**src/rtl/uart_rxtx.sv**
```systemverilog
// 8N1 UART receiver and transmitter sharing one clock and bit period.
// RX: po_flag 3+8*BAUD_END+BAUD_M cycles after the first sampled low; TX: line low one cycle after tx_trig.
// No backpressure: tx_trig is dropped while a frame is in flight, rx bytes must be taken on po_flag.
module uart_rxtx #(
    parameter int BAUD_END = 5208,
    parameter int BAUD_M   = BAUD_END / 2 - 1
) (
    input  logic       clk,
    input  logic       rst,
    input  logic       rs232_rx,
    output logic [7:0] rx_data,
    output logic       po_flag,
    input  logic       tx_trig,
    input  logic [7:0] tx_data,
    output logic       rs232_tx,
    output logic       tx_busy
);
    localparam int CW = (BAUD_END > 1) ? $clog2(BAUD_END) : 1;
    localparam logic [CW-1:0] BAUD_LAST = CW'(BAUD_END - 1);
    localparam logic [CW-1:0] SAMPLE_AT = CW'(BAUD_M);

    typedef enum logic {RX_IDLE, RX_RECV} rx_state_t;
    typedef enum logic {TX_IDLE, TX_SEND} tx_state_t;

    rx_state_t rx_state, rx_next;
    tx_state_t tx_state, tx_next;

    logic          r1, r2, r3;
    logic [CW-1:0] rx_baud;
    logic [3:0]    rx_bit;
    logic [7:0]    rx_shift;
    logic          rx_sample;

    logic [CW-1:0] tx_baud;
    logic [3:0]    tx_bit;
    logic [7:0]    tx_shift;
    logic [2:0]    tx_idx;
    logic          tx_level;

    always_ff @(posedge clk) begin
        if (rst) begin
            rx_state <= RX_IDLE;
            tx_state <= TX_IDLE;
        end else begin
            rx_state <= rx_next;
            tx_state <= tx_next;
        end
    end

    // A falling edge seen between r3 and r2 marks a start bit.
    always_comb begin
        rx_next   = rx_state;
        rx_sample = (rx_state == RX_RECV) && (rx_baud == SAMPLE_AT);
        case (rx_state)
            RX_IDLE: if (!r2 && r3) rx_next = RX_RECV;
            RX_RECV: if (rx_sample && ((rx_bit == 4'd0 && r3) || rx_bit == 4'd8))
                         rx_next = RX_IDLE;
            default: rx_next = RX_IDLE;
        endcase
    end

    always_ff @(posedge clk) begin
        if (rst) begin
            r1       <= 1'b1;
            r2       <= 1'b1;
            r3       <= 1'b1;
            rx_baud  <= '0;
            rx_bit   <= '0;
            rx_shift <= '0;
            rx_data  <= '0;
            po_flag  <= 1'b0;
        end else begin
            r1      <= rs232_rx;
            r2      <= r1;
            r3      <= r2;
            po_flag <= 1'b0;
            if (rx_state == RX_IDLE) begin
                rx_baud <= '0;
                rx_bit  <= '0;
            end else begin
                if (rx_baud == BAUD_LAST) begin
                    rx_baud <= '0;
                    rx_bit  <= rx_bit + 4'd1;
                end else begin
                    rx_baud <= rx_baud + CW'(1);
                end
                // Data arrives LSB first, so shifting right leaves bit 0 at the bottom.
                if (rx_sample && rx_bit != 4'd0) begin
                    rx_shift <= {r3, rx_shift[7:1]};
                    if (rx_bit == 4'd8) begin
                        rx_data <= {r3, rx_shift[7:1]};
                        po_flag <= 1'b1;
                    end
                end
            end
        end
    end

    always_comb begin
        tx_next = tx_state;
        case (tx_state)
            TX_IDLE: if (tx_trig) tx_next = TX_SEND;
            TX_SEND: if (tx_bit == 4'd9 && tx_baud == BAUD_LAST) tx_next = TX_IDLE;
            default: tx_next = TX_IDLE;
        endcase
    end

    always_comb begin
        tx_idx   = 3'(tx_bit - 4'd1);
        tx_level = 1'b1;
        if (tx_bit == 4'd0)
            tx_level = 1'b0;
        else if (tx_bit <= 4'd8)
            tx_level = tx_shift[tx_idx];
    end

    // Line and busy are registered from the current bit, so both lag the counters by one cycle.
    always_ff @(posedge clk) begin
        if (rst) begin
            tx_baud  <= '0;
            tx_bit   <= '0;
            tx_shift <= '0;
            rs232_tx <= 1'b1;
            tx_busy  <= 1'b0;
        end else begin
            rs232_tx <= (tx_state == TX_SEND) ? tx_level : 1'b1;
            tx_busy  <= (tx_state == TX_SEND);
            if (tx_state == TX_IDLE) begin
                tx_baud <= '0;
                tx_bit  <= '0;
                if (tx_trig) tx_shift <= tx_data;
            end else if (tx_baud == BAUD_LAST) begin
                tx_baud <= '0;
                tx_bit  <= tx_bit + 4'd1;
            end else begin
                tx_baud <= tx_baud + CW'(1);
            end
        end
    end
endmodule

```
**config.mk**
```make
export PLATFORM = ihp-sg13g2
export DESIGN_NAME = uart_rxtx
export DESIGN_NICKNAME = d
export VERILOG_FILES = /design/src/rtl/uart_rxtx.sv
export SDC_FILE = /design/constraint.sdc
export NUM_CORES = 1
export LEC_CHECK = 0
export BUFFER_PORTS_ARGS = -buffer_cell sg13g2_buf_1
export CORE_UTILIZATION = 45
export CTS_CLUSTER_DIAMETER = 80
export CTS_CLUSTER_SIZE = 8
export DETAILED_ROUTE_END_ITERATION = 8
export PLACE_DENSITY = 0.72
export SLEW_MARGIN = 0
export SYNTH_ARGS = -nofsm -noshare
export SYNTH_HDL_FRONTEND = slang
export SYNTH_SLANG_ARGS = --single-unit
```
**constraint.sdc**
```tcl
create_clock -name clk -period 3.1 [get_ports clk]
set_input_delay 0.155 -clock clk [delete_from_list [all_inputs] [get_ports clk]]
set_output_delay 0.155 -clock clk [all_outputs]
set_load 0.1 [all_outputs]
```
Word level (Yosys, flattened, before mapping)
Cells that the tools add are included.
W data, S select, Z words.
{"block": "word_totals", "wordCells": 60, "input_bits": 12, "out_inout_bits": 11, "ff_bits": 66}
{"block": "op_classes", "mux": 11, "n_reduce_logical": 19, "n_eq_ne": 5, "n_addsub": 5, "n_lt_le_gt_ge": 2, "n_bitwise": 3}
{"op": "$add A13 B1 Y13 const B", "n": 2}
{"op": "$eq A13 B13 Y1 const B", "n": 2}
{"op": "$eq A13 B12 Y1 const B", "n": 1}
{"op": "$reduce_or A3 Y1", "n": 3}
{"op": "$add A4 B1 Y4 const B", "n": 2}
{"op": "$eq A4 B4 Y1 const B", "n": 2}
{"op": "$logic_not A4 Y1", "n": 2}
{"op": "$mux W1", "n": 8}
{"op": "$logic_and A1 B1 Y1", "n": 6}
{"op": "$le A4 B4 Y1 const B", "n": 1}
{"op": "$lt A3 B4 Y1 const B", "n": 1}
{"op": "$pmux W1 S2", "n": 2}
{"op": "$reduce_and A2 Y1", "n": 2}
{"op": "$reduce_bool A4 Y1", "n": 1}
{"op": "$reduce_or A2 Y1", "n": 2}
{"op": "$bmux W1 S3", "n": 1}
{"op": "$not A1 Y1", "n": 3}
{"op": "$reduce_and A3 Y1", "n": 1}
{"op": "$sub A3 B1 Y3 const B", "n": 1}
{"op": "$logic_not A1 Y1", "n": 1}
{"op": "$logic_or A1 B1 Y1", "n": 1}

Longest topological paths before layout
Gate-level depths: netlist (run 1).
{"block": "logic_depth", "depth_word": 6, "mapped_depth": 6, "depth_no_buf": 5}

Worst setup path before layout (run 1)
No wires, ideal clock.
{"block": "synth_timing", "kind": "register to register", "start": "reg rx_baud[3]", "end": "reg rx_data[1]", "arrival_ns": 1.091, "setup_slack_ns": 1.887, "period_less_slack_ns": 1.213, "path_stages_with_launch": 5, "path_buffers": 0, "setup_ns": 0.122, "cell_sequence": "dfrbpq_1 -> nand4_1 -> or4_1 -> nor3_2 -> mux2_1"}
{"block": "synth_via", "elab_chain_cells": 4}
{"element": "from (decl)", "line": "29", "text": "logic [CW-1:0] rx_baud;"}
{"element": "from (signal assigned)", "line": "85", "text": "rx_baud <= rx_baud + CW'(1);"}
{"element": "$eq A13 B12 Y1", "line": "53", "text": "rx_sample = (rx_state == RX_RECV) && (rx_baud == SAMPLE_AT);"}
{"element": "$logic_and A1 B1 Y1", "line": "53"}
{"element": "$logic_and A1 B1 Y1", "line": "88", "text": "if (rx_sample && rx_bit != 4'd0) begin"}
{"element": "$reduce_and A3 Y1 (no source line)"}
{"element": "to (signal assigned)", "line": "91", "text": "rx_data <= {r3, rx_shift[7:1]};"}
{"element": "to (decl)", "line": "11", "text": "output logic [7:0] rx_data,"}
Every way passes these cells.
A chain may end at the register's enable or synchronous reset.

Worst setup path after layout (run 1)
{"block": "layout_timing", "start": "reg rx_baud[3]", "end": "reg rx_data[5]"}
Same word-level chain as after synthesis.

==> results of run 1 <==
-- worst reg2reg max path: cells and delay by family, from the launching register on --
family | cells | stage delay [ps]
simple gates | 3 | 840
flops | 1 | 270
mux | 1 | 240
-- cells by family (layout without fill, tap and decap cells) --
| kind of cell | count (synthesis) | after routing | share of synthesized area (%) |
|---|---|---|---|
| XOR/XNOR | 22 | 22 | 5.556 |
| other | 1 | 65 | 0.1263 |
| AO/OA/AOI/OAI | 32 | 32 | 5.145 |
| multiplexers | 21 | 21 | 6.629 |
| flip-flops | 65 | 65 | 55.40 |
| AND/OR/NAND/NOR | 156 | 156 | 25.03 |
| buffers and inverters | 18 | 80 | 2.115 |
-- power breakdown --
| part | internal [mW] | total [mW] | switching (mW) |
|---|---|---|---|
| registers | 1.15 | 1.15 | 0.00606 |
| clock network | 0.403 | 0.654 | 0.251 |
| logic | 0.0181 | 0.0546 | 0.0365 |
| total | 1.57 | 1.86 | 0.294 |
-- metal layers --
layer	GRT usage [%]	wire [um]
Metal3	8.227	3331
Metal2	15.94	4930
Metal4	0	77
Metal5	0	0
-- area by class of cell --
class                           instances  share of cell area [%]
Inverter                                8                  0.6239
Multi-Input combinational cell        231                   34.88
Clock inverter                         15                   1.170
Sequential cell                        65                   45.62
Clock buffer                           17                   5.615
Timing Repair Buffer                   40                   5.329
Tie cell                               65                   6.759
-- sequential cells by signal, indices dropped and copies added (netlist names), 4 cells and up --
| signal | flops |
|---|---|
| tx_baud | 13 |
| rx_shift | 7 |
| tx_bit | 4 |
| rx_data | 8 |
| rx_baud | 13 |
| rx_bit | 4 |
| tx_shift | 8 |
-- metrics by stage --
step	cell area, um2	utilization, %	total power, mW	hold WS [ps]
floorplan	6213	-	1.196	260.2
global placement	6359	51.65	1.208	270.7
detailed placement	6359	51.65	1.209	270.8
CTS	6980	56.69	1.875	84.45
global route	6980	56.69	1.926	98.20
finish	6980	56.69	1.860	82.59
-- cells in the mapped netlist (4+ instances only) --
cell,n
nand2_1,29
mux2_1,21
nor2_1,31
nor2b_1,27
nor4_1,7
nor3_1,7
o21ai_1,14
xnor2_1,8
and4_1,4
inv_1,8
or3_1,6
or2_1,4
nand3_1,8
xor2_1,14
buf_1,7
and2_1,6
nand4_1,12
nand2b_1,4
dfrbpq_1,65
a21oi_1,16
-- worst min path at each step --
| stage | start | endpoint | cells past startpoint |
|---|---|---|---|
| after floorplan | rs232_rx | r1 | 1 |
| after global placement | r1 | r2 | 1 |
| after detailed placement | r1 | r2 | 1 |
| after CTS | tx_trig | tx_state | 3 |
| after global routing | tx_trig | tx_state | 3 |
| final | tx_trig | tx_state | 3 |
==> impl_metrics.toml, run 1 <==
[sta]
slew_viol_final = 0
setup_viol = 0
slew-limit-headroom_pct = 83.20
fin_ws_ps = 1633
drv_fanout = 1
max_freq_mhz = 681.8
final.period_utilization_pct = 47.31
grt_setup_unrepaired = "no"
setup_tns_ps = 0
final_hold_viol_count = 0
min_period_ps = 1467
clock_skew_ps = 4.413
tightest_slew_ps = 421.2

[logic_synthesis]
yosys_warnings = 1
synth_area_leaders = "dfrbpq_1, mux2_1, nor2b_1, nor2_1, nand2_1"
netlist_instances = 315
netlist-cell-type-count = 31
synth.largest_area_cell = "dfrbpq_1"
synth_seq_area_share_pct = 55.40
syn_area_mm2 = 0.005748
synth_top_area_share_pct = 55.40
avgSynthCellArea_um2 = 18.25
ys_ff_latch = 65
synth_flop_cell = "dfrbpq_1"

[pwr]
ir_worst_vdd_mv = 4.194
power_density_mw_per_mm2 = 266.5
p_leak_nw = 362.8

[worst_setup_path]
r2r-end = "rx_data[5]"
critPathArrivalTime_ps = 1680
cp-startpoint = "rx_baud[3]"
required_ps = 3320
end_kind = "register"
r2r_start = "rx_baud[3]"
critPathBufInv = 0
crit_end = "rx_data[5]"
critPathMaxStageDelay_ps = 340
cpMaxStageDelayCell = "nor3_2"
crit_type = "register to register"
cp.depth = 4
r2r_slack_ps = 1630
crit_chain = "nand4_1 > or4_1 > nor3_2 > mux2_1"
cp-start-kind = "register"
crit_fanout = 8
ff2ff_path_depth = 4
cpLargestDelayFamily = "simple AND/OR/NAND/NOR gates"

[status]
violations = "max-fanout violations"
outcome = "finished with violations"

[floorplan]
start_util_pct = 46.68
core_area_mm2 = 0.01231
dieWidth_um = 148.0
die_area_mm2 = 0.02191
die_y_um = 148.0
boundaryPins = 23
n_tap_cell = 0
rows = 29

[global_route]
grt_pass1_vias = 2452
grt_max_degree = 17
antenna_found_initial = 0
grt_overflow = 0
grt_util_all_layers_pct = 5.811
grt_first_pass_wirelength_um = 14370

[cells_and_area]
most-common-layout-cells = "dfrbpq_1, tiehi, nor2_1, buf_1, nand2_1"
nets = 440
antenna_cells = 0
syn2layout_area_growth_pct = 21.43
stdcell_count = 441
seq_area_mm2 = 0.003184
drive_gt1_share_pct = 4.989
fillers = 671
multi_input_comb_area_mm2 = 0.002435

[clocking]
hold_buffers = 9
cts_setup_buffers = 0
clk_latency_ps = 330
cts-buffers-inserted = 17
cts_resized = 0
cts_htree_levels = 4
root_buffer = "buf_4"
clk_pin_slew_ps = 30
cts_sinks = 65
cts_tree = "built"
cts_buffer_depth = 2

[place]
place_inst = 400
place.gp.congestion = 0.4450
pre_cts_ws_ps = 1628
dp_hpwl_um = 6109
portBuffers = 22

[detailed_routing]
viasPerCell = 5.401
first_pass_iters = 4
wl_per_cell_um = 18.91
drt_iter0_drc = 144
route.detailed.drc = 0
wl_um = 8339
vias = 2382
ant_nets = 0

[job]
max_cap_violations = 0

[hold_path]
hp-class = "input pin to register"
Note: power is estimated with default switching activity, not from simulation.
==> run 2, diff against run 1 <==
Clock period 3.1 ns to 1.5 ns, I/O delays scaled along.
==> run 2 against run 1 <==
  * The run still ends with max-fanout violations unresolved
  * Clock-buffer cell count is the same
  * Combinational power up 110%
  * Setup slack got worse by 1500 ps
==> impl_metrics.toml, run 2 (synthesized netlist as in run 1, its figures left out) <==
[hold_path]
min-delay-start = "tx_trig"
hold_depth = 3
min_to = "tx_state"
hp-class = "input pin to register"

[detailed_routing]
first_pass_iters = 4
route.detailed.drc = 0
ant_nets = 0
vias = 2306
wl_um = 8254
viasPerCell = 5.182
drt_iter0_drc = 115
wl_per_cell_um = 18.55

[global_route]
grt_overflow = 0
grt_max_degree = 17
grt_first_pass_wirelength_um = 14230
grt_util_all_layers_pct = 5.738
antenna_found_initial = 0
grt_pass1_vias = 2418

[clocking]
cts_setup_buffers = 0
hold_buffers = 9
root_buffer = "buf_4"
cts_tree = "built"
clk_latency_ps = 330
clk_pin_slew_ps = 30
cts-buffers-inserted = 17
cts_resized = 0
cts_buffer_depth = 2
cts_htree_levels = 4
cts_sinks = 65

[worst_setup_path]
cpMaxStageDelayCell = "nor3_2"
critPathArrivalTime_ps = 1560
critPathMaxStageDelay_ps = 280
crit_fanout = 8
r2r_start = "rx_baud[3]"
cpLargestDelayFamily = "simple AND/OR/NAND/NOR gates"
cp-start-kind = "register"
cp.depth = 4
r2r-end = "rx_shift[6]"
crit_chain = "nand4_1 > or4_1 > nor3_2 > mux2_1"
crit_type = "register to register"
ff2ff_path_depth = 4
required_ps = 1710
r2r_slack_ps = 150
end_kind = "register"
critPathBufInv = 0

[floorplan]
dieWidth_um = 148.0
rows = 29
die_y_um = 148.0
boundaryPins = 23
core_area_mm2 = 0.01231
die_area_mm2 = 0.02191
start_util_pct = 46.68
n_tap_cell = 0

[status]
outcome = "finished with violations"
violations = "max-fanout violations"

[place]
place.gp.congestion = 0.4451
place_inst = 404
portBuffers = 22
dp_hpwl_um = 6040
place_area_mm2 = 0.006392
pre_cts_ws_ps = 173.7

[sta]
min_period_ps = 1351
fin_ws_ps = 148.9
tightest_slew_ps = 425.2
setup_viol = 0
max_freq_mhz = 740.2
whs_ps = 27.63
grt_setup_unrepaired = "no"
final_hold_viol_count = 0
setup_tns_ps = 0
final.period_utilization_pct = 90.07
drv_fanout = 1
slew-limit-headroom_pct = 83.04
slew_viol_final = 0
clock_skew_ps = 5.914

[cells_and_area]
most-common-layout-cells = "dfrbpq_1, tiehi, buf_1"
top_regs = "rx_baud: 13 flops, tx_baud: 13 flops"
fillers = 658
drive_gt1_share_pct = 5.393
seq_area_mm2 = 0.003184
fin_area_mm2 = 0.007013
antenna_cells = 0
syn2layout_area_growth_pct = 22.00
fin_util_pct = 56.96
nets = 444
multi_input_comb_area_mm2 = 0.002435
stdcell_count = 445

[pwr]
p_sw_mw = 0.5904
clkPwrFrac_pct = 34.9
power_density_mw_per_mm2 = 546.0
power_switching_share_pct = 15.42
p_seq_share_pct = 62.2
p_int_mw = 3.238
power.share.combinational_pct = 3.0
power_mw = 3.829
p_leak_nw = 364.2
ir_worst_vdd_mv = 3.813

[job]
max_cap_violations = 0
==> run 2: cell count changes in the layout (fill, tap and decap cells not counted) <==
cell,change
buf_1,+2
buf_2,+2
==> run 2: area by class of cell <==
| class | instances | area share [%] |
|---|---|---|
| Inverter | 8 | 0.6210 |
| Timing Repair Buffer | 44 | 5.770 |
| Sequential cell | 65 | 45.41 |
| Multi-Input combinational cell | 231 | 34.72 |
| Tie cell | 65 | 6.727 |
| Clock buffer | 17 | 5.589 |
| Clock inverter | 15 | 1.164 |
==> run 2: worst max path at each step <==
stage,slack [ps],end,start
finish,150,rx_shift[6],rx_baud[3]
global route,30,rx_shift[7],rx_baud[3]
CTS,150,rx_shift[6],rx_baud[3]
detailed placement,170,rx_shift[6],rx_baud[3]
global placement,200,rx_shift[1],rx_baud[3]
floorplan,290,rx_data[1],rx_baud[3]
==> run 2: power by group through the flow <==
stage	clock [mW]	sequential [mW]	combinational [mW]
floorplan	0	2.41	0.0580
global placement	0	2.40	0.0962
detailed placement	0	2.40	0.0976
CTS	1.37	2.38	0.112
global route	1.46	2.38	0.129
finish	1.33	2.38	0.114
==> run 2: worst register-to-register path: cells and delay by family, from the launching register on <==
family	cells	stage delay, ps
DFF	1	260
muxes	1	230
and+or+nand+nor	3	740
==> run 2: layer usage <==
layer | wire [um] | share of wire, % | global-route usage [%] | vias to the layer above
Metal1 | - | - | - | 1319
Metal2 | 4931 | 60 | 15.16 | 954
Metal3 | 3143 | 38 | 8.421 | 33
Metal4 | 178 | 2.2 | 0.1895 | 0
Metal5 | 0 | 0 | 0 | -
